This design was run with modified .lib files in place of the original ASAP7 PDK's. Gate delays, capacitances and power were changed (see the excerpt below), so these are not the results of the original ASAP7. The PDK's .lef, .gds and wire RC files are unchanged.

File: src/rtl/branch_resolve_pipe_pkg.sv
// Shared RV32I branch types: funct3 encodings and the resolved-branch record
// carried down the resolve pipeline (fields sized for PCs up to 64 bits, tags up to 16).
package rv32i_types;

  typedef enum logic [2:0] {
    F3_BEQ  = 3'b000,
    F3_BNE  = 3'b001,
    F3_BLT  = 3'b100,
    F3_BGE  = 3'b101,
    F3_BLTU = 3'b110,
    F3_BGEU = 3'b111
  } br_funct3_e;

  localparam int BR_PC_W  = 64;
  localparam int BR_TAG_W = 16;

  typedef struct packed {
    logic                taken;
    logic [BR_PC_W-1:0]  next_pc;
    logic                mispredict;
    logic                illegal;
    logic [BR_TAG_W-1:0] tag;
  } br_res_t;

endpackage

File: src/rtl/branch_resolve_pipe_br_cmp.sv
// Combinational branch comparator: decodes funct3 and evaluates the condition
// at full WIDTH, flagging the two non-branch encodings as illegal.
module br_cmp
  import rv32i_types::*;
#(
  parameter int WIDTH = 32
) (
  input  logic [2:0]       cmpop,
  input  logic [WIDTH-1:0] a,
  input  logic [WIDTH-1:0] b,
  output logic             br_en,
  output logic             illegal
);

  logic signed [WIDTH-1:0] a_s;
  logic signed [WIDTH-1:0] b_s;
  logic                    eq;
  logic                    lt_s;
  logic                    lt_u;

  assign a_s  = a;
  assign b_s  = b;
  assign eq   = (a == b);
  assign lt_s = (a_s < b_s);
  assign lt_u = (a < b);

  always_comb begin
    br_en   = 1'b0;
    illegal = 1'b0;
    case (cmpop)
      F3_BEQ:  br_en = eq;
      F3_BNE:  br_en = ~eq;
      F3_BLT:  br_en = lt_s;
      F3_BGE:  br_en = ~lt_s;
      F3_BLTU: br_en = lt_u;
      F3_BGEU: br_en = ~lt_u;
      default: illegal = 1'b1;
    endcase
  end

endmodule

File: src/rtl/branch_resolve_pipe.sv
// Branch resolution pipeline: compare and target/fallthrough adds in the first
// stage, then STAGES-1 elastic delay stages with valid/ready backpressure.
module branch_resolve_pipe
  import rv32i_types::*;
#(
  parameter int WIDTH  = 32,
  parameter int TAG_W  = 4,
  parameter int STAGES = 2
) (
  input  logic             clk,
  input  logic             rst,
  input  logic             flush,
  input  logic             in_valid,
  output logic             in_ready,
  input  logic [2:0]       cmpop,
  input  logic [WIDTH-1:0] a,
  input  logic [WIDTH-1:0] b,
  input  logic [WIDTH-1:0] pc,
  input  logic [WIDTH-1:0] imm,
  input  logic             pred_taken,
  input  logic [WIDTH-1:0] pred_target,
  input  logic [TAG_W-1:0] tag,
  output logic             out_valid,
  input  logic             out_ready,
  output logic             out_taken,
  output logic [WIDTH-1:0] out_next_pc,
  output logic             out_mispredict,
  output logic             out_illegal,
  output logic [TAG_W-1:0] out_tag,
  output logic [31:0]      br_cnt,
  output logic [31:0]      mispred_cnt
);

  function automatic logic [31:0] sat_inc(input logic [31:0] v);
    return (v == 32'hFFFF_FFFF) ? v : v + 32'd1;
  endfunction

  logic             br_en;
  logic             op_illegal;
  logic             taken;
  logic             mispredict;
  logic [WIDTH-1:0] target;
  logic [WIDTH-1:0] fallthru;
  logic [WIDTH-1:0] next_pc;
  br_res_t          res_in;

  br_cmp #(.WIDTH(WIDTH)) u_cmp (
    .cmpop   (cmpop),
    .a       (a),
    .b       (b),
    .br_en   (br_en),
    .illegal (op_illegal)
  );

  assign target     = pc + imm;
  assign fallthru   = pc + WIDTH'(4);
  assign taken      = br_en & ~op_illegal;
  assign next_pc    = taken ? target : fallthru;
  assign mispredict = (taken != pred_taken) |
                      (taken & pred_taken & (target != pred_target));

  always_comb begin
    res_in            = '0;
    res_in.taken      = taken;
    res_in.next_pc    = BR_PC_W'(next_pc);
    res_in.mispredict = mispredict;
    res_in.illegal    = op_illegal;
    res_in.tag        = BR_TAG_W'(tag);
  end

  logic [STAGES-1:0] vld;
  logic [STAGES-1:0] adv;

  // A stage moves when it is empty or its successor moves; the tail follows out_ready.
  always_comb begin
    adv             = '0;
    adv[STAGES-1]   = ~vld[STAGES-1] | out_ready;
    for (int i = STAGES - 2; i >= 0; i--) begin
      adv[i] = ~vld[i] | adv[i+1];
    end
  end

  assign in_ready = adv[0] & ~flush & ~rst;

  for (genvar s = 0; s < STAGES; s++) begin : g_stg
    logic    vld_q;
    logic    vld_d;
    br_res_t res_q;
    br_res_t res_d;

    if (s == 0) begin : g_src
      // stage p0 boundary: freshly resolved branch enters here
      assign vld_d = in_valid & in_ready;
      assign res_d = res_in;
    end else begin : g_src
      // stage p1+ boundary: pure delay of the previous stage
      assign vld_d = g_stg[s-1].vld_q;
      assign res_d = g_stg[s-1].res_q;
    end

    always_ff @(posedge clk) begin
      if (rst || flush) begin
        vld_q <= 1'b0;
      end else if (adv[s]) begin
        vld_q <= vld_d;
      end
    end

    always_ff @(posedge clk) begin
      if (adv[s] && vld_d) begin
        res_q <= res_d;
      end
    end

    assign vld[s] = vld_q;
  end

  br_res_t res_out;
  logic    unused_res;
  logic    out_hs;

  assign res_out        = g_stg[STAGES-1].res_q;
  assign unused_res     = ^res_out;
  assign out_valid      = vld[STAGES-1];
  assign out_taken      = res_out.taken;
  assign out_next_pc    = res_out.next_pc[WIDTH-1:0];
  assign out_mispredict = res_out.mispredict;
  assign out_illegal    = res_out.illegal;
  assign out_tag        = res_out.tag[TAG_W-1:0];

  // A result shown during flush is dropped, so it never counts.
  assign out_hs = out_valid & out_ready & ~flush & ~rst;

  logic [31:0] br_cnt_q;
  logic [31:0] mispred_cnt_q;

  always_ff @(posedge clk) begin
    if (rst) begin
      br_cnt_q      <= '0;
      mispred_cnt_q <= '0;
    end else if (out_hs && !res_out.illegal) begin
      br_cnt_q <= sat_inc(br_cnt_q);
      if (res_out.mispredict) begin
        mispred_cnt_q <= sat_inc(mispred_cnt_q);
      end
    end
  end

  assign br_cnt      = br_cnt_q;
  assign mispred_cnt = mispred_cnt_q;

endmodule

File: config.mk
export PLATFORM = asap7
export DESIGN_NAME = branch_resolve_pipe
export DESIGN_NICKNAME = d
export VERILOG_FILES = /design/src/rtl/branch_resolve_pipe_pkg.sv /design/src/rtl/branch_resolve_pipe_br_cmp.sv /design/src/rtl/branch_resolve_pipe.sv
export SDC_FILE = /design/constraint.sdc
export NUM_CORES = 1
export LEC_CHECK = 0
export BUFFER_PORTS_ARGS = -buffer_cell BUFx2_ASAP7_75t_R
export CORE_ASPECT_RATIO = 1.2
export CORE_MARGIN = 1
export CORE_UTILIZATION = 57
export CORNER = TC
export CTS_CLUSTER_SIZE = 25
export DETAILED_ROUTE_END_ITERATION = 10
export PLACE_DENSITY = 0.84
export SYNTH_ARGS = -nofsm -noshare
export SYNTH_HDL_FRONTEND = slang
export SYNTH_SLANG_ARGS = --single-unit
export TC_NLDM_LIB_FILES = /design/modified/asap7sc7p5t_AO_RVT_TT_nldm_211120.lib /design/modified/asap7sc7p5t_INVBUF_RVT_TT_nldm_220122.lib /design/modified/asap7sc7p5t_OA_RVT_TT_nldm_211120.lib /design/modified/asap7sc7p5t_SIMPLE_RVT_TT_nldm_211120.lib /design/modified/asap7sc7p5t_SEQ_RVT_TT_nldm_220123.lib
File: constraint.sdc
# times in ps, capacitances in fF
create_clock -name clk -period 1155 [get_ports clk]
set_clock_uncertainty 5 [all_clocks]
set_input_delay 346.5 -clock clk [delete_from_list [all_inputs] [get_ports clk]]
set_output_delay 346.5 -clock clk [all_outputs]
set_load 10 [all_outputs]
File: asap7_excerpts/config.mk
# Excerpt of asap7/config.mk
# A value set with ?= is a default, which the design's own settings replace.
export DONT_USE_CELLS          = *x1p*_ASAP7* *xp*_ASAP7*
export DONT_USE_CELLS          += SDF* ICG*
export IO_PLACER_H             ?= M4
export IO_PLACER_V             ?= M5
export PLACE_DENSITY ?= 0.60
export MIN_ROUTING_LAYER       ?= M2
export MIN_CLK_ROUTING_LAYER   ?= M4
export MAX_ROUTING_LAYER       ?= M7
File: asap7_excerpts/tech.lef
# Excerpt of asap7/lef/asap7_tech_1x_201209.lef
LAYER M1
  TYPE ROUTING ;
  DIRECTION VERTICAL ;
  PITCH 0.036 ;
  WIDTH 0.018 ;
END M1
LAYER M2
  TYPE ROUTING ;
  DIRECTION HORIZONTAL ;
  WIDTH 0.018 ;
  PITCH 0.045 0.036 ;
END M2
LAYER M3
  TYPE ROUTING ;
  DIRECTION VERTICAL ;
  PITCH 0.036 ;
  WIDTH 0.018 ;
END M3
LAYER M4
  TYPE ROUTING ;
  DIRECTION HORIZONTAL ;
  PITCH 0.048 ;
  WIDTH 0.024 ;
END M4
LAYER M5
  TYPE ROUTING ;
  DIRECTION VERTICAL ;
  PITCH 0.048 ;
  WIDTH 0.024 ;
END M5
LAYER M6
  TYPE ROUTING ;
  DIRECTION HORIZONTAL ;
  PITCH 0.064 ;
  WIDTH 0.032 ;
END M6
LAYER M7
  TYPE ROUTING ;
  DIRECTION VERTICAL ;
  PITCH 0.064 ;
  WIDTH 0.032 ;
  TYPE ROUTING ;
  DIRECTION VERTICAL ;
END M7
# Excerpt of asap7/lef/asap7sc7p5t_28_R_1x_220121a.lef
SITE asap7sc7p5t
  CLASS CORE ;
  SIZE 0.054 BY 0.270 ;
END asap7sc7p5t
File: asap7_excerpts/setRC.tcl
# Excerpt of asap7/setRC.tcl
# kohm/um and fF/um, for estimates until the routed wires are extracted.
set_layer_rc -layer M2 -resistance 4.62311E-02 -capacitance 1.84542E-01
set_layer_rc -layer M3 -resistance 3.63251E-02 -capacitance 1.53955E-01
set_layer_rc -layer M4 -resistance 2.03083E-02 -capacitance 1.89434E-01
set_layer_rc -layer M5 -resistance 1.93005E-02 -capacitance 1.71593E-01
set_layer_rc -layer M6 -resistance 1.18619E-02 -capacitance 1.76146E-01
set_layer_rc -layer M7 -resistance 1.25311E-02 -capacitance 1.47030E-01
set_wire_rc -signal -resistance 3.23151E-02 -capacitance 1.73323E-01
set_wire_rc -clock -resistance 5.13971E-02 -capacitance 1.44549E-01
File: asap7_excerpts/modified/cells.lib
/* modified .lib (not the original values) */
/* Excerpt of the modified library that the flow read. It holds, for a selection of cell families,
   the type with the most total area after synthesis of the first run. It also covers part of the
   worst setup path after layout of the first run. Delay tables are given for some arcs of that
   path, cut to the rows and columns near its slews and loads. Of an arc's conditions, only those
   that set its delay on the path are kept. The other tables are samples, cut to their first index
   points. All files have the units and conditions of the first. Everything else is left out. */
/* /design/modified/asap7sc7p5t_AO_RVT_TT_nldm_211120.lib (modified) */
library (asap7sc7p5t_AO_RVT_TT_nldm_211120) {
  delay_model : table_lookup;
  capacitive_load_unit (1,ff);
  leakage_power_unit : "1pW";
  time_unit : "1ps";
  voltage_unit : "1V";
  nom_voltage : 0.7;
  lu_table_template (delay_template_7x7_x1) {
    variable_1 : input_net_transition;
    variable_2 : total_output_net_capacitance;
  }
  cell (AO21x1_ASAP7_75t_R) {
    area : 0.08748;
    leakage_power () {
      value : 195.346;
    }
    pin (Y) {
      direction : output;
      function : "(A1 * A2) + (B)";
      max_capacitance : 46.08;
    }
    pin (A1) {
      direction : input;
      capacitance : 0.578266;
    }
    pin (A2) {
      direction : input;
      capacitance : 0.592821;
    }
    pin (B) {
      direction : input;
      capacitance : 0.593566;
    }
  }
  cell (AO21x2_ASAP7_75t_R) {
    area : 0.10206;
    pin (Y) {
      direction : output;
      function : "(A1 * A2) + (B)";
      max_capacitance : 92.16;
      timing () {
        related_pin : "B";
        timing_sense : positive_unate;
        timing_type : combinational;
        when : "(!A1 * A2)";
        cell_rise (delay_template_7x7_x1) {
          index_1 ("40, 80");
          index_2 ("1.44, 2.88, 5.76");
          values ( \
            "35.8232, 40.327, 48.8837", \
            "45.3201, 50.1587, 58.596" \
          );
        }
      }
    }
    pin (A1) {
      direction : input;
      capacitance : 0.578593;
    }
    pin (A2) {
      direction : input;
      capacitance : 0.594672;
    }
    pin (B) {
      direction : input;
      capacitance : 0.595344;
    }
  }
}
/* /design/modified/asap7sc7p5t_INVBUF_RVT_TT_nldm_220122.lib (modified) */
library (asap7sc7p5t_INVBUF_RVT_TT_nldm_211120) {
  lu_table_template (delay_template_7x7_x1) {
    variable_1 : input_net_transition;
    variable_2 : total_output_net_capacitance;
  }
  cell (BUFx2_ASAP7_75t_R) {
    area : 0.0729;
    leakage_power () {
      value : 132.333;
    }
    pin (Y) {
      direction : output;
      function : "A";
      max_capacitance : 92.16;
      timing () {
        related_pin : "A";
        timing_sense : positive_unate;
        timing_type : combinational;
        cell_rise (delay_template_7x7_x1) {
          index_1 ("5, 10");
          index_2 ("5.76, 11.52, 23.04");
          values ( \
            "33.1769, 47.6474, 76.2161", \
            "35.4761, 49.8605, 78.3978" \
          );
        }
      }
    }
    pin (A) {
      direction : input;
      capacitance : 0.416738;
    }
  }
  cell (INVx1_ASAP7_75t_R) {
    area : 0.04374;
    leakage_power () {
      value : 75.715;
    }
    pin (Y) {
      direction : output;
      function : "!A";
      max_capacitance : 46.08;
      timing () {
        related_pin : "A";
        timing_sense : negative_unate;
        timing_type : combinational;
        cell_rise (delay_template_7x7_x1) {
          index_1 ("5, 10");
          index_2 ("0.72, 1.44, 2.88");
          values ( \
            "12.8473, 18.3047, 28.9704", \
            "16.1808, 21.6056, 32.202" \
          );
        }
      }
    }
    pin (A) {
      direction : input;
      capacitance : 0.458747;
    }
  }
}
/* /design/modified/asap7sc7p5t_OA_RVT_TT_nldm_211120.lib (modified) */
library (asap7sc7p5t_OA_RVT_TT_nldm_211120) {
  lu_table_template (delay_template_7x7_x1) {
    variable_1 : input_net_transition;
    variable_2 : total_output_net_capacitance;
  }
  cell (OA21x2_ASAP7_75t_R) {
    area : 0.10206;
    leakage_power () {
      value : 291.628;
    }
    pin (Y) {
      direction : output;
      function : "(A1 * B) + (A2 * B)";
      max_capacitance : 92.16;
      timing () {
        related_pin : "A1";
        timing_sense : positive_unate;
        timing_type : combinational;
        cell_rise (delay_template_7x7_x1) {
          index_1 ("5, 10, 20");
          index_2 ("1.44, 2.88");
          values ( \
            "28.8178, 33.8564", \
            "30.8957, 35.9309", \
            "35.4183, 40.3771" \
          );
        }
      }
    }
    pin (A1) {
      direction : input;
      capacitance : 0.427107;
    }
    pin (A2) {
      direction : input;
      capacitance : 0.450366;
    }
    pin (B) {
      direction : input;
      capacitance : 0.440944;
    }
  }
}
/* /design/modified/asap7sc7p5t_SIMPLE_RVT_TT_nldm_211120.lib (modified) */
library (asap7sc7p5t_SIMPLE_RVT_TT_nldm_211120) {
  lu_table_template (delay_template_7x7_x1) {
    variable_1 : input_net_transition;
    variable_2 : total_output_net_capacitance;
  }
  power_lut_template (power_template_7x7_x1) {
    variable_1 : input_transition_time;
    variable_2 : total_output_net_capacitance;
  }
  cell (AND2x4_ASAP7_75t_R) {
    area : 0.1458;
    pin (Y) {
      direction : output;
      function : "(A * B)";
      max_capacitance : 184.32;
      timing () {
        related_pin : "B";
        timing_sense : positive_unate;
        timing_type : combinational;
        cell_rise (delay_template_7x7_x1) {
          index_1 ("20, 40, 80");
          index_2 ("2.88, 5.76");
          values ( \
            "36.702, 42.3087", \
            "44.388, 50.135", \
            "54.5968, 60.4006" \
          );
        }
      }
    }
    pin (A) {
      direction : input;
      capacitance : 0.838712;
    }
    pin (B) {
      direction : input;
      capacitance : 0.808862;
    }
  }
  cell (AND3x1_ASAP7_75t_R) {
    area : 0.08748;
    leakage_power () {
      value : 155.17;
    }
    pin (Y) {
      direction : output;
      function : "(A * B * C)";
      max_capacitance : 46.08;
    }
    pin (A) {
      direction : input;
      capacitance : 0.483599;
    }
    pin (B) {
      direction : input;
      capacitance : 0.453472;
    }
    pin (C) {
      direction : input;
      capacitance : 0.452878;
    }
  }
  cell (AND4x2_ASAP7_75t_R) {
    area : 0.11664;
    pin (Y) {
      direction : output;
      function : "(A * B * C * D)";
      max_capacitance : 92.16;
      timing () {
        related_pin : "C";
        timing_sense : positive_unate;
        timing_type : combinational;
        cell_rise (delay_template_7x7_x1) {
          index_1 ("20, 40");
          index_2 ("2.88, 5.76");
          values ( \
            "67.5516, 79.6328", \
            "73.06, 85.0449" \
          );
        }
      }
    }
    pin (A) {
      direction : input;
      capacitance : 0.487164;
    }
    pin (B) {
      direction : input;
      capacitance : 0.451947;
    }
    pin (C) {
      direction : input;
      capacitance : 0.44992;
    }
    pin (D) {
      direction : input;
      capacitance : 0.463969;
    }
  }
  cell (AND5x1_ASAP7_75t_R) {
    area : 0.11664;
    pin (Y) {
      direction : output;
      function : "(A * B * C * D * E)";
      max_capacitance : 368.64;
      timing () {
        related_pin : "E";
        timing_sense : positive_unate;
        timing_type : combinational;
        cell_rise (delay_template_7x7_x1) {
          index_1 ("40, 80");
          index_2 ("5.76, 11.52, 23.04");
          values ( \
            "103.245, 140.224, 211.928", \
            "109.656, 146.713, 218.495" \
          );
        }
      }
    }
    pin (A) {
      direction : input;
      capacitance : 0.422672;
    }
    pin (B) {
      direction : input;
      capacitance : 0.383483;
    }
    pin (C) {
      direction : input;
      capacitance : 0.382722;
    }
    pin (D) {
      direction : input;
      capacitance : 0.383902;
    }
    pin (E) {
      direction : input;
      capacitance : 0.41412;
    }
  }
  cell (AND5x2_ASAP7_75t_R) {
    area : 0.2916;
    pin (Y) {
      direction : output;
      function : "(A * B * C * D * E)";
      max_capacitance : 368.64;
      timing () {
        related_pin : "D";
        timing_sense : positive_unate;
        timing_type : combinational;
        cell_rise (delay_template_7x7_x1) {
          index_1 ("20, 40");
          index_2 ("5.76, 11.52, 23.04");
          values ( \
            "82.9174, 103.514, 140.831", \
            "88.5015, 109.109, 146.415" \
          );
        }
      }
    }
    pin (A) {
      direction : input;
      capacitance : 0.81788;
    }
    pin (B) {
      direction : input;
      capacitance : 0.778156;
    }
    pin (C) {
      direction : input;
      capacitance : 0.801811;
    }
    pin (D) {
      direction : input;
      capacitance : 0.777047;
    }
    pin (E) {
      direction : input;
      capacitance : 0.766646;
    }
  }
  cell (MAJx2_ASAP7_75t_R) {
    area : 0.13122;
    leakage_power () {
      value : 255.633;
    }
    pin (Y) {
      direction : output;
      function : "(A * B) + (A * C) + (B * C)";
      max_capacitance : 92.16;
      timing () {
        related_pin : "A";
        timing_sense : positive_unate;
        timing_type : combinational;
        cell_rise (delay_template_7x7_x1) {
          index_1 ("5, 10, 20");
          index_2 ("1.44, 2.88");
          values ( \
            "22.8968, 26.9598", \
            "24.4554, 28.5103", \
            "27.8732, 31.9122" \
          );
        }
      }
    }
    pin (A) {
      direction : input;
      capacitance : 0.466142;
    }
    pin (B) {
      direction : input;
      capacitance : 0.879614;
    }
    pin (C) {
      direction : input;
      capacitance : 0.748028;
    }
  }
  cell (NAND2x1_ASAP7_75t_R) {
    area : 0.08748;
    leakage_power () {
      value : 135.941;
    }
    pin (Y) {
      direction : output;
      function : "(!A) + (!B)";
      max_capacitance : 46.08;
      timing () {
        related_pin : "A";
        timing_sense : negative_unate;
        timing_type : combinational;
        cell_rise (delay_template_7x7_x1) {
          index_1 ("5, 10, 20");
          index_2 ("0.72, 1.44");
          values ( \
            "14.0091, 18.0108", \
            "16.3249, 20.4579", \
            "21.2634, 25.3186" \
          );
        }
      }
      internal_power () {
        related_pin : "B";
        rise_power (power_template_7x7_x1) {
          index_1 ("5, 10, 20");
          index_2 ("0.72, 1.44");
          values ( \
            "0.120215, 0.124997", \
            "0.115486, 0.119232", \
            "0.110807, 0.113658" \
          );
        }
      }
    }
    pin (A) {
      direction : input;
      capacitance : 0.81195;
    }
    pin (B) {
      direction : input;
      capacitance : 0.812071;
    }
  }
  cell (NOR2x1_ASAP7_75t_R) {
    area : 0.08748;
    leakage_power () {
      value : 71.3946;
    }
    pin (Y) {
      direction : output;
      function : "(!A * !B)";
      max_capacitance : 46.08;
      timing () {
        related_pin : "A";
        timing_sense : negative_unate;
        timing_type : combinational;
        cell_rise (delay_template_7x7_x1) {
          index_1 ("5, 10");
          index_2 ("0.72, 1.44");
          values ( \
            "14.529, 18.9211", \
            "16.8828, 21.3095" \
          );
        }
      }
    }
    pin (A) {
      direction : input;
      capacitance : 0.941278;
    }
    pin (B) {
      direction : input;
      capacitance : 0.956149;
    }
  }
  cell (OR3x1_ASAP7_75t_R) {
    area : 0.08748;
    leakage_power () {
      value : 161.022;
    }
    pin (Y) {
      direction : output;
      function : "(A) + (B) + (C)";
      max_capacitance : 46.08;
      timing () {
        related_pin : "A";
        timing_sense : positive_unate;
        timing_type : combinational;
        cell_rise (delay_template_7x7_x1) {
          index_1 ("5, 10");
          index_2 ("0.72, 1.44");
          values ( \
            "14.6352, 18.0015", \
            "16.4784, 19.8384" \
          );
        }
      }
    }
    pin (A) {
      direction : input;
      capacitance : 0.496868;
    }
    pin (B) {
      direction : input;
      capacitance : 0.464572;
    }
    pin (C) {
      direction : input;
      capacitance : 0.464812;
    }
  }
  cell (XNOR2x2_ASAP7_75t_R) {
    area : 0.16038;
    leakage_power () {
      value : 366.632;
    }
    pin (Y) {
      direction : output;
      function : "(A * B) + (!A * !B)";
      max_capacitance : 92.16;
      timing () {
        related_pin : "B";
        timing_sense : negative_unate;
        timing_type : combinational;
        when : "!A";
        cell_fall (delay_template_7x7_x1) {
          index_1 ("20, 40");
          index_2 ("1.44, 2.88");
          values ( \
            "55.063, 60.3115", \
            "60.713, 65.9546" \
          );
        }
      }
      internal_power () {
        related_pin : "B";
        when : "!A";
        rise_power (power_template_7x7_x1) {
          index_1 ("5, 10, 20");
          index_2 ("1.44, 2.88");
          values ( \
            "0.421134, 0.427875", \
            "0.41773, 0.424191", \
            "0.412716, 0.419177" \
          );
        }
      }
    }
    pin (A) {
      direction : input;
      capacitance : 0.787851;
    }
    pin (B) {
      direction : input;
      capacitance : 0.761682;
    }
  }
}
/* /design/modified/asap7sc7p5t_SEQ_RVT_TT_nldm_220123.lib (modified) */
library (asap7sc7p5t_SEQ_RVT_TT_nldm_220123) {
  lu_table_template (delay_template_7x7) {
    variable_1 : input_net_transition;
    variable_2 : total_output_net_capacitance;
  }
  power_lut_template (passive_power_template_7x1) {
    variable_1 : input_transition_time;
  }
  cell (DFFHQNx1_ASAP7_75t_R) {
    area : 0.2916;
    leakage_power () {
      value : 220.548;
    }
    pin (QN) {
      direction : output;
      function : "IQN";
      max_capacitance : 46.08;
      timing () {
        related_pin : "CLK";
        timing_sense : non_unate;
        timing_type : rising_edge;
        cell_rise (delay_template_7x7) {
          index_1 ("5, 10, 20");
          index_2 ("0.72, 1.44, 2.88");
          values ( \
            "82.5187, 91.095, 105.063", \
            "85.5559, 94.1419, 108.113", \
            "91.2905, 99.8789, 113.848" \
          );
        }
      }
    }
    pin (CLK) {
      direction : input;
      capacitance : 0.436757;
      internal_power () {
        when : "(!D * !QN)";
        fall_power (passive_power_template_7x1) {
          index_1 ("5, 10");
          values ( \
            "0.522192, 0.519069" \
          );
        }
      }
    }
    pin (D) {
      direction : input;
      capacitance : 0.514116;
    }
    ff (IQN,IQNN) {
      clocked_on : "CLK";
      next_state : "!D";
    }
  }
}
Results with the modified .lib:
# Yosys cells after proc, flatten, opt, wreduce, memory -nomap -nowiden
# Cells that the tools add are included.
# totals
register_bits,144
inputBits,173
output_inout_bits,105
word_cells,63
# classes
n_addsub,4
order_cmp,2
n_eq_ne,10
muxes,3
bitwise,21
reduce_logical,9
# ops
cell,count
"32-bit by 1-bit adder with 32-bit output, second input constant",2
"32-bit == test, second input constant",2
32-bit less-than comparator,2
"32-bit by 3-bit adder with 32-bit output, second input constant",1
32-bit adder,1
32-bit == test,1
32-bit 2-to-1 mux,1
32-bit inequality test,1
"3-bit == test, second input constant",4
1-bit bitwise AND,9
1-bit NOT,9
1-bit one-hot mux with 6 select lines,1
6-bit OR reduction,1
"3-bit by 1-bit == test with 1-bit output, second input constant",1
1-bit logical AND,3
3-bit logical NOT,1
1-bit OR,3
3-bit AND reduction,1
2-bit AND reduction,1
1-bit logical NOT,1
1-bit logical OR,1
1-bit 2-to-1 mux,1
1-bit inequality test,1

# Longest topological paths before layout
# Gate-level depths: netlist of the first run.
# logic_depth
word_depth,7
depth_mapped,14

# Modules after synthesis
# From an unflattened synthesis of the first run, not the netlist that was laid out.
# unflattened
hier_cells,1318
area_unflattened_um2,159.768
# modules_own_cells
mod,n_inst,cells_per_inst,area_each_um2
branch_resolve_pipe,1,1133,140.026
br_cmp,1,185,19.741

# Worst setup path before layout of the first run
# No wires, ideal clock.
# synth_timing
kind,input-to-reg
startpoint,input port pc[2]
endpoint,register g_stg[0].res_q[49] (netlist bit)
setup_time_ps,35.9
arrival_ps,927.8
required_time_ps,1114.1
slack_ps,186.3
stages,11
path_buffers,1
path_cell_list,BUFx6f > AND5x2 > AND4x2 > AND3x2 > AND2x4 > AND5x2 > AND4x2 > AND5x1 > XNOR2x2 > AOI211x1 > AO21x2
# synth_between
elab_chain_cells,2
word_cells_on_any_way,3
cone_classes,add/sub: 2; mux: 1
# synth_rtl
element,line,source
from (decl),branch_resolve_pipe.sv:18,"input logic [WIDTH-1:0] pc,"
32-bit by 3-bit adder with 32-bit output or 32-bit adder (tied branches),"branch_resolve_pipe.sv:56, branch_resolve_pipe.sv:55",
32-bit 2-to-1 mux *,branch_resolve_pipe.sv:58,assign next_pc = taken ? target : fallthru;
to (signal assigned),branch_resolve_pipe.sv:111,res_q <= res_d;
to (decl),branch_resolve_pipe.sv:88,br_res_t res_q;
# Every way passes the cells marked *; elsewhere a longest branch is shown, timed or not.
# A chain may end at the register's enable or synchronous reset.

# Final worst setup path of the first run
# Ends and elaborated chain as after synthesis.

# The excerpt's cells in the synthesized netlist of the first run
# synth_cells_by_type
cell,count,area_um2
DFFHQNx1,144,41.990
XNOR2x2,103,16.519
NAND2x1,103,9.010
AND3x1,90,7.873
INVx1,172,7.523
OA21x2,70,7.144
AO21x1,78,6.823
OR3x1,60,5.249
MAJx2,28,3.674
BUFx2,46,3.353
NOR2x1,38,3.324
AND5x1,7,0.816
AND4x2,5,0.583
AND5x2,2,0.583
AO21x2,2,0.204
AND2x4,1,0.146
other types (30),423,50.403
total,1372,165.221

# Slew, load and delay along the final worst setup path of the first run
# With extracted wires. A load is pins plus wire; the timer also models wire resistance, so a delay can differ from the table's value at that load.
# layout_path_start
kind,input-to-reg
input_arrival_ps,346.5
# layout_path_arcs
cell,pins,edges,input_wire_delay_ps,in_slew_ps,fanout,output_load_fF,arc_delay_ps
BUFx2,A to Y,rise to rise,0.1,0.4,8,6.32,32.1
AND5x2,E to Y,rise to rise,0.7,40.6,5,3.28,78.6
AND4x2,C to Y,rise to rise,0.3,38.7,4,3.61,75.6
AND3x2,C to Y,rise to rise,0.3,42.5,3,2.56,59.7
AND2x4,B to Y,rise to rise,0.1,31.3,5,3.97,43.1
AND5x2,D to Y,rise to rise,0.4,23.2,4,2.89,73.5
AND4x2,C to Y,rise to rise,0.3,36.1,5,3.58,74.7
AND5x1,E to Y,rise to rise,0.3,42.3,1,0.85,72.1
XNOR2x2,B to Y,rise to fall,0.1,27.6,1,0.96,55.5
AOI211x1,A2 to Y,fall to rise,0.0,14.6,1,0.68,21.0
AO21x2,B to Y,rise to rise,0.1,53.0,1,0.57,36.1
# layout_path_end
arrival_ps,971.3
required_time_ps,1221.2
slack_ps,249.9

Results with the modified .lib:
==> run summary, run 1 <==
Post-Syn Area = 165 um^2
Mapped Nets = 1546
Residual DRC count = 0
Die width = 17.5 um
Share of cells above drive strength 1 = 0.459
Post-synth cell types = 46
CTS HTree Levels = 4
Worst r2r dst = mispred_cnt[21]
Root Buffer = BUFx4
CP Data Arrival Time = 971 ps
Final TNS setup = 0 ps
Top post-synthesis cells by area = DFFHQNx1 25%, XNOR2x2 10%, NAND2x1 5.5%, XOR2x2 5.3%, AND3x1 4.8%
Post-DRT Antenna Nets = 0
R2r worst-path depth = 11
Effective utilization at floorplan = 0.581
Yosys reg bits = 144
Postcts setup bufs = 0
Worst setup SP type = input port
Initial DRT Pass Iterations = 4
WP data required = 1221 ps
Synth area leader = DFFHQNx1
Port Buffers = 277
Skew-Pair Late Insertion Delay = 101 ps
Fillers = 1564
CTS Buf Count = 17
Leading cell type in the layout, fill and taps excluded = BUFx2
Post-Syn Instances = 1372
Antenna Cells = 0
Reg2Reg Launch Point = out_valid
Max cap viols = 0
Combined area of the multi-input logic cells = 110 um^2
Most frequent cells in the layout = 277 x BUFx2, 171 x INVx1, 144 x DFFHQNx1
Utilization after layout = 0.668
Area share of the largest cell type after synthesis = 0.254
# rows = 68
Clk slew on worst S/H paths = 19 ps
Final period demand of the worst path = 905 ps
WL/cell = 2.01 um
Status = finished clean
Worst Setup EP = g_stg[0].res_q[49]
Worst Hold Class = flip-flop to flip-flop
Number of hold violations in the final report = 0
Final Power = 0.452 mW
Normalized max-slew margin = 0.348
Num ports = 278
Placeable Area = 285 um^2
Routed WL = 3540 um
Vias = 12800
Pwr/cell area = 2370 nW/um^2
Vias in the first global route = 11900
Share of the cycle needed by the critical path after routing = 0.784
Register area = 42.0 um^2
Drt first-iter violations = 257
Crit path from = pc[2]
Synthesized area per cell = 0.120 um^2
Total GRT Usage = 0.115
Peak VDD IR = 984 uV
First-pass GRT wire length = 5510 um
Worst slew pin tran = 209 ps
Synth warnings = 1
Crit Path Class = input port to flip-flop
Max Root-Sink Buffers = 2
# setup viols final = 0
Routability Congestion = 0.599
Max Freq = 1.10 GHz
CTS tree = done
Final Non-Filler Cells = 1756
Hold Buf Count CTS = 0
RSZ-0062 raised after global routing = false
Post-CTS sizing = 0
DIE HEIGHT = 20.6 um
HPWL Detailed = 3010 um
Worst-path fanout max = 8
Post-synthesis sequential area ratio = 0.254
Die area = 362 um^2
Nets = 1782
Synth-to-layout area growth = 15.1%
Final Max Tran Viols = 0
Leak pwr = 215 nW
FF-to-FF setup slack = 499 ps
Grt total ovfl = 0
Post-Place Cells = 1725
Crit end category = flip-flop
Vias/cell = 7.28
Largest net degree at the start of global routing = 69
# clock sinks = 144
worst min-delay path by stage:
stage | startpoint | to | slack [ps] | depth (start not counted)
finish | g_stg[0].res_q[16] | g_stg[0].res_q[16] | 87 | 1
global route | g_stg[0].res_q[16] | g_stg[0].res_q[16] | 91 | 1
CTS | g_stg[0].res_q[16] | g_stg[0].res_q[16] | 87 | 1
detailed placement | g_stg[0].res_q[16] | g_stg[0].res_q[16] | 87 | 1
global placement | g_stg[0].res_q[16] | g_stg[0].res_q[16] | 86 | 1
floorplan | g_stg[0].res_q[16] | g_stg[0].res_q[16] | 82 | 1
worst max-delay path: stages:
cell and delay [ps]:
BUFx2 32, AND5x2 79, AND4x2 76, AND3x2 60
AND2x4 43, AND5x2 73, AND4x2 75, AND5x1 72
XNOR2x2 55, AOI211x1 21, AO21x2 36
Yosys cell counts (all sizes together):
cell type,number
AND2,84
AND3,91
AND4,39
AND5,9
AO21,80
AO211,2
AO22,10
AO221,17
AO31,5
AO32,6
AOI21,18
AOI211,5
AOI22,8
AOI221,6
BUF,66
DFFHQN,144
FA,1
INV,172
MAJ,28
NAND2,103
NAND3,8
NOR2,38
NOR3,1
OA21,70
OA211,31
OA22,1
OA221,1
OAI21,33
OAI22,2
OR2,39
OR3,60
OR4,17
OR5,19
XNOR2,103
XOR2,55
where the power goes:
group / internal, mW / total, mW / switching, mW
Clock: 0.0536 / 0.109 / 0.0559
Sequential: 0.162 / 0.170 / 0.00794
Combinational: 0.0705 / 0.172 / 0.102
Total: 0.286 / 0.452 / 0.165
per-stage QoR:
stage / hold slack [ps] / setup WS (ps) / instance area (um^2)
floorplan: 81.8 / 186 / 165
global placement: 85.7 / 146 / 184
detailed placement: 87.3 / 143 / 184
CTS: 87.3 / 253 / 190
global route: 91.4 / 243 / 190
finish: 87.3 / 250 / 190
flip-flops by register name (all words and copies together) (netlist names):
signal / cells
g_stg.vld_q: 1
out_valid: 1
out_next_pc: 32
mispred_cnt: 32
out_illegal: 1
g_stg.res_q: 39
out_tag: 4
br_cnt: 32
out_taken: 1
out_mispredict: 1
per-layer routing:
layer	share of wire	up-vias	GRT usage	routed length, um
M1	-	5161	-	-
M2	0.34	6706	0.246	1200
M3	0.49	773	0.234	1730
M4	0.12	149	0.0378	422
M5	0.051	0	0.0407	180
M6	0	0	0	0
M7	0	-	0	0
layout make-up:
type                    count  share of cell area
repair buffers            283               0.109
multi-input cells         990               0.580
well taps                 136              0.0209
clock inverters            12              0.0112
clock buffers              19              0.0188
inverters                 172              0.0396
flip-flops and latches    144               0.221
cells by family (layout without fill, tap and decap cells):
| group | after synthesis | count (layout) | share of synthesized area |
|---|---|---|---|
| and+or+nand+nor | 508 | 508 | 0.286 |
| adders and majority gates | 29 | 29 | 0.0235 |
| buffers and inverters | 238 | 486 | 0.0785 |
| xor gates and xnor gates | 158 | 158 | 0.153 |
| DFF | 144 | 144 | 0.254 |
| AOI/OAI and AO/OA | 295 | 295 | 0.205 |
Note: power is estimated with default switching activity, not from simulation.
==> inputs of run 2 (changes only) <==
==> constraint.sdc (replaced) <==
# times in ps, capacitances in fF
create_clock -name clk -period 840 [get_ports clk]
set_clock_uncertainty 5 [all_clocks]
set_input_delay 252 -clock clk [delete_from_list [all_inputs] [get_ports clk]]
set_output_delay 252 -clock clk [all_outputs]
set_load 10 [all_outputs]
Results with the modified .lib:
==> run summary, run 2 (same netlist as run 1, synthesis figures left out) <==
Nets = 1840
CTS Buf Count = 17
P_int = 0.394 mW
Combined area of the multi-input logic cells = 110 um^2
Routability Congestion = 0.606
Number of hold violations in the final report = 0
Most frequent cells in the layout = 277 x BUFx2, 171 x INVx1, 144 x DFFHQNx1
Final worst-path setup slack = 81.6 ps
Num ports = 278
Leak pwr = 222 nW
WP data required = 921 ps
Postcts setup bufs = 0
CTS HTree Levels = 4
Vias = 13000
Clk slew on worst S/H paths = 18 ps
Status = finished clean
CP Data Arrival Time = 839 ps
First-pass GRT wire length = 5670 um
Die width = 17.5 um
Post-DRT Antenna Nets = 0
Combinational power share = 0.394
Antenna Cells = 0
Place WS = -11.1 ps
# rows = 68
Max cap viols = 0
WL/cell = 1.98 um
HPWL Detailed = 3100 um
Worst slew pin tran = 209 ps
Root Buffer = BUFx4
Pwr/cell area = 3190 nW/um^2
Sequential share of power = 0.377
Effective utilization at floorplan = 0.581
Die area = 362 um^2
Leading cell type in the layout, fill and taps excluded = BUFx2
Final Power = 0.619 mW
Drt first-iter violations = 195
Total GRT Usage = 0.117
Crit end category = flip-flop
Share of cells above drive strength 1 = 0.478
RSZ-0062 raised after global routing = false
Grt total ovfl = 0
Clock Power Share = 0.229
Register area = 42.0 um^2
# clock sinks = 144
Vias/cell = 7.20
Final period demand of the worst path = 758 ps
Residual DRC count = 0
CP cell instances = BUFx2 > AND2x2 > FAx1 > INVx1 > AO221x1 > OA211x2 > OR4x1 > XNOR2x2 > XNOR2x2 > AO21x1 > OR5x1 > OR5x1 > OR4x1 > OA21x2
Initial DRT Pass Iterations = 4
Post-CTS sizing = 0
Max Root-Sink Buffers = 2
Max reg flops = 39
Worst path max stage delay = 65 ps
CTS tree = done
Final Max Tran Viols = 0
Routed WL = 3580 um
Max Freq = 1.32 GHz
Share of the cycle needed by the critical path after routing = 0.903
Worst setup SP type = input port
Hold Buf Count CTS = 0
Worst-path fanout max = 5
Largest net degree at the start of global routing = 40
Peak VDD IR = 1670 uV
Skew-Pair Late Insertion Delay = 98 ps
Synth-to-layout area growth = 17.6%
Vias in the first global route = 12400
Crit Path Class = input port to flip-flop
Fillers = 1530
Sw frac = 0.363
DIE HEIGHT = 20.6 um
# setup viols final = 0
Sw power = 0.225 mW
Worst Hold Class = flip-flop to flip-flop
Port Buffers = 277
Normalized max-slew margin = 0.345
Placeable Area = 285 um^2
Largest reg by FF count = g_stg.res_q
Worst path slowest cell = AO221x1
run 2: area by class of cell:
cell class,instances,area share
well taps,136,0.0204
clock inverters,12,0.00540
flip-flops and latches,144,0.216
clock buffers,17,0.0173
repair buffers,341,0.134
multi-input cells,990,0.568
inverters,172,0.0388
run 2: through the flow:
step            util  instances  TNS, ps  area (um^2)  hold slack (ps)
2_1_floorplan      -       1372    -12.2          166             81.8
6_report       0.683       1812        0          194             86.2
3_3_place_gp   0.667       1783    -9.91          190             85.0
4_1_cts        0.683       1812        0          194             86.3
5_1_grt        0.683       1812        0          194             87.3
3_5_place_dp   0.667       1783    -11.1          190             86.3
run 2: final timing paths:
| path | from | to | slack, ps | cells after the start |
|---|---|---|---|---|
| worst max-delay path | pc[0] | g_stg[0].res_q[17] | 82 | 14 |
| worst min register to register | g_stg[0].res_q[22] | g_stg[0].res_q[22] | 86 | 1 |
| worst min-delay path | g_stg[0].res_q[22] | g_stg[0].res_q[22] | 86 | 1 |
| worst max register to register | out_valid | mispred_cnt[21] | 211 | 11 |
run 2: per-layer routing:
layer / up-vias / share of wire / wire length [um] / track usage
M1: 5275 / - / - / -
M2: 6817 / 0.34 / 1220 / 0.251
M3: 800 / 0.48 / 1740 / 0.241
M4: 148 / 0.12 / 422 / 0.0325
M5: 0 / 0.058 / 207 / 0.0467
M6: 0 / 0 / 0 / 0
M7: - / 0 / 0 / 0
run 2: power groups by stage:
stage          Clock [mW]  Combinational (mW)  Sequential [mW]
6_report            0.142               0.244            0.234
5_1_grt             0.149               0.254            0.235
4_1_cts             0.143               0.244            0.234
3_5_place_dp            0               0.244            0.241
3_3_place_gp            0               0.242            0.241
2_1_floorplan           0               0.194            0.239
run 2: worst max-delay path: cells and delay by family:
family / cells / cell delay, ps
XOR/XNOR: 2 / 97
AND/OR/NAND/NOR: 5 / 221
buffers and inverters: 2 / 53
adder cells (fa/ha/maj): 1 / 21
AO/OA/AOI/OAI: 4 / 193
==> inputs of run 3 (changes only) <==
--- a/config.mk
+++ b/config.mk
@@ -6,7 +6,6 @@
 export NUM_CORES = 1
 export LEC_CHECK = 0
 export BUFFER_PORTS_ARGS = -buffer_cell BUFx2_ASAP7_75t_R
-export CORE_ASPECT_RATIO = 1.2
 export CORE_MARGIN = 1
 export CORE_UTILIZATION = 57
 export CORNER = TC
Results with the modified .lib:
==> run summary, run 3 (same netlist as run 1, synthesis figures left out) <==
Status = finished clean
CP Data Arrival Time = 839 ps
Vias = 13100
Combined area of the multi-input logic cells = 110 um^2
Pwr/cell area = 3240 nW/um^2
M4 wire length = 433 um
Post-DRT Antenna Nets = 0
Die width = 19.0 um
WP data required = 922 ps
Clock Power Share = 0.244
Effective utilization at floorplan = 0.582
Largest net degree at the start of global routing = 48
Clk slew on worst S/H paths = 19 ps
DRT M2 WL = 1300 um
Routed WL = 3610 um
# rows = 62
Initial DRT Pass Iterations = 4
Leak pwr = 223 nW
Synth-to-layout area growth = 18.1%
DIE HEIGHT = 19.0 um
Total GRT Usage = 0.118
Sw power = 0.234 mW
Drt first-iter violations = 310
Max Freq = 1.32 GHz
Largest reg by FF count = g_stg.res_q
Crit end category = flip-flop
Post-CTS sizing = 0
Vias in the first global route = 12300
Crit Path Class = input port to flip-flop
Worst setup SP type = input port
Sequential share of power = 0.370
Peak VDD IR = 1630 uV
Port Buffers = 277
RSZ-0062 raised after global routing = false
Final hold slack = 85.5 ps
Utilization after layout = 0.687
Final Max Tran Viols = 0
M3 WL post-DR = 1690 um
Fillers = 1497
Skew-Pair Late Insertion Delay = 99 ps
Share of cells above drive strength 1 = 0.478
Die area = 362 um^2
Final Power = 0.632 mW
Grt total ovfl = 0
Normalized max-slew margin = 0.368
Number of hold violations in the final report = 0
Combinational power share = 0.386
# clock sinks = 144
Leading cell type in the layout, fill and taps excluded = BUFx2
CTS tree = done
First-pass GRT wire length = 5660 um
R2r worst-path depth = 11
Sw frac = 0.370
Nets = 1837
Max reg flops = 39
Final period demand of the worst path = 758 ps
Routability Congestion = 0.604
Antenna Cells = 0
Worst Hold Class = flip-flop to flip-flop
Postcts setup bufs = 0
Residual DRC count = 0
Root Buffer = BUFx4
Num ports = 278
Placeable Area = 284 um^2
CTS Buf Count = 17
Register area = 42.0 um^2
P_int = 0.398 mW
Max cap viols = 0
Hold Buf Count CTS = 0
WL/cell = 2.01 um
Vias/cell = 7.27
Worst slew pin tran = 202 ps
Most frequent cells in the layout = 277 x BUFx2, 171 x INVx1, 144 x DFFHQNx1
Hold path cells = 1
CTS HTree Levels = 4
HPWL Detailed = 3100 um
Share of the cycle needed by the critical path after routing = 0.902
Final TNS setup = 0 ps
Worst-path fanout max = 5
# setup viols final = 0
Max Root-Sink Buffers = 2
==> run 3: path summary, 6_finish.rpt <==
check / startpoint / slack, ps / endpoint
max: pc[0] / 82 / g_stg[0].res_q[17]
max reg2reg: br_cnt[2] / 215 / br_cnt[30]
min: g_stg[0].res_q[22] / 86 / g_stg[0].res_q[22]
min reg2reg: g_stg[0].res_q[22] / 86 / g_stg[0].res_q[22]
==> run 3: power groups by stage <==
stage	sequential [mW]	clock, mW	combinational, mW
6_report	0.234	0.154	0.244
5_1_grt	0.235	0.163	0.254
4_1_cts	0.234	0.156	0.244
3_5_place_dp	0.241	0	0.244
3_3_place_gp	0.241	0	0.241
2_1_floorplan	0.239	0	0.194
==> run 3: routing by layer <==
metal	GRT usage	share of wire	up-vias
M7	0	0	-
M6	0	0	0
M5	0.0433	0.052	0
M4	0.0369	0.12	161
M3	0.236	0.47	804
M2	0.263	0.36	6842
M1	-	-	5272
==> run 3: stage by stage <==
step | cells | area [um^2] | worst slack, ps
6_report | 1800 | 195 | 82.1
5_1_grt | 1800 | 195 | 75.1
4_1_cts | 1800 | 195 | 86.8
3_5_place_dp | 1768 | 189 | -11.5
3_3_place_gp | 1768 | 189 | -9.52
2_1_floorplan | 1372 | 166 | -7.16
==> run 3: worst max-delay path, stage by stage <==
cell and delay, ps:
BUFx2 20, AND2x2 35, FAx1 22, INVx1 32, AO221x1 64, AND2x2 47, XOR2x2 51, XOR2x2 40
OR5x1 46, OR5x1 49, OR5x1 52, OR5x1 50, OR4x1 44, OA21x2 34
==> run 3: layout make-up <==
type | count | share of cell area
tap | 124 | 0.0185
clock buffer | 18 | 0.0178
sequential | 144 | 0.215
clock inverter | 14 | 0.0125
inverter | 172 | 0.0386
timing repair buffer | 338 | 0.132
multi-input combinational | 990 | 0.566
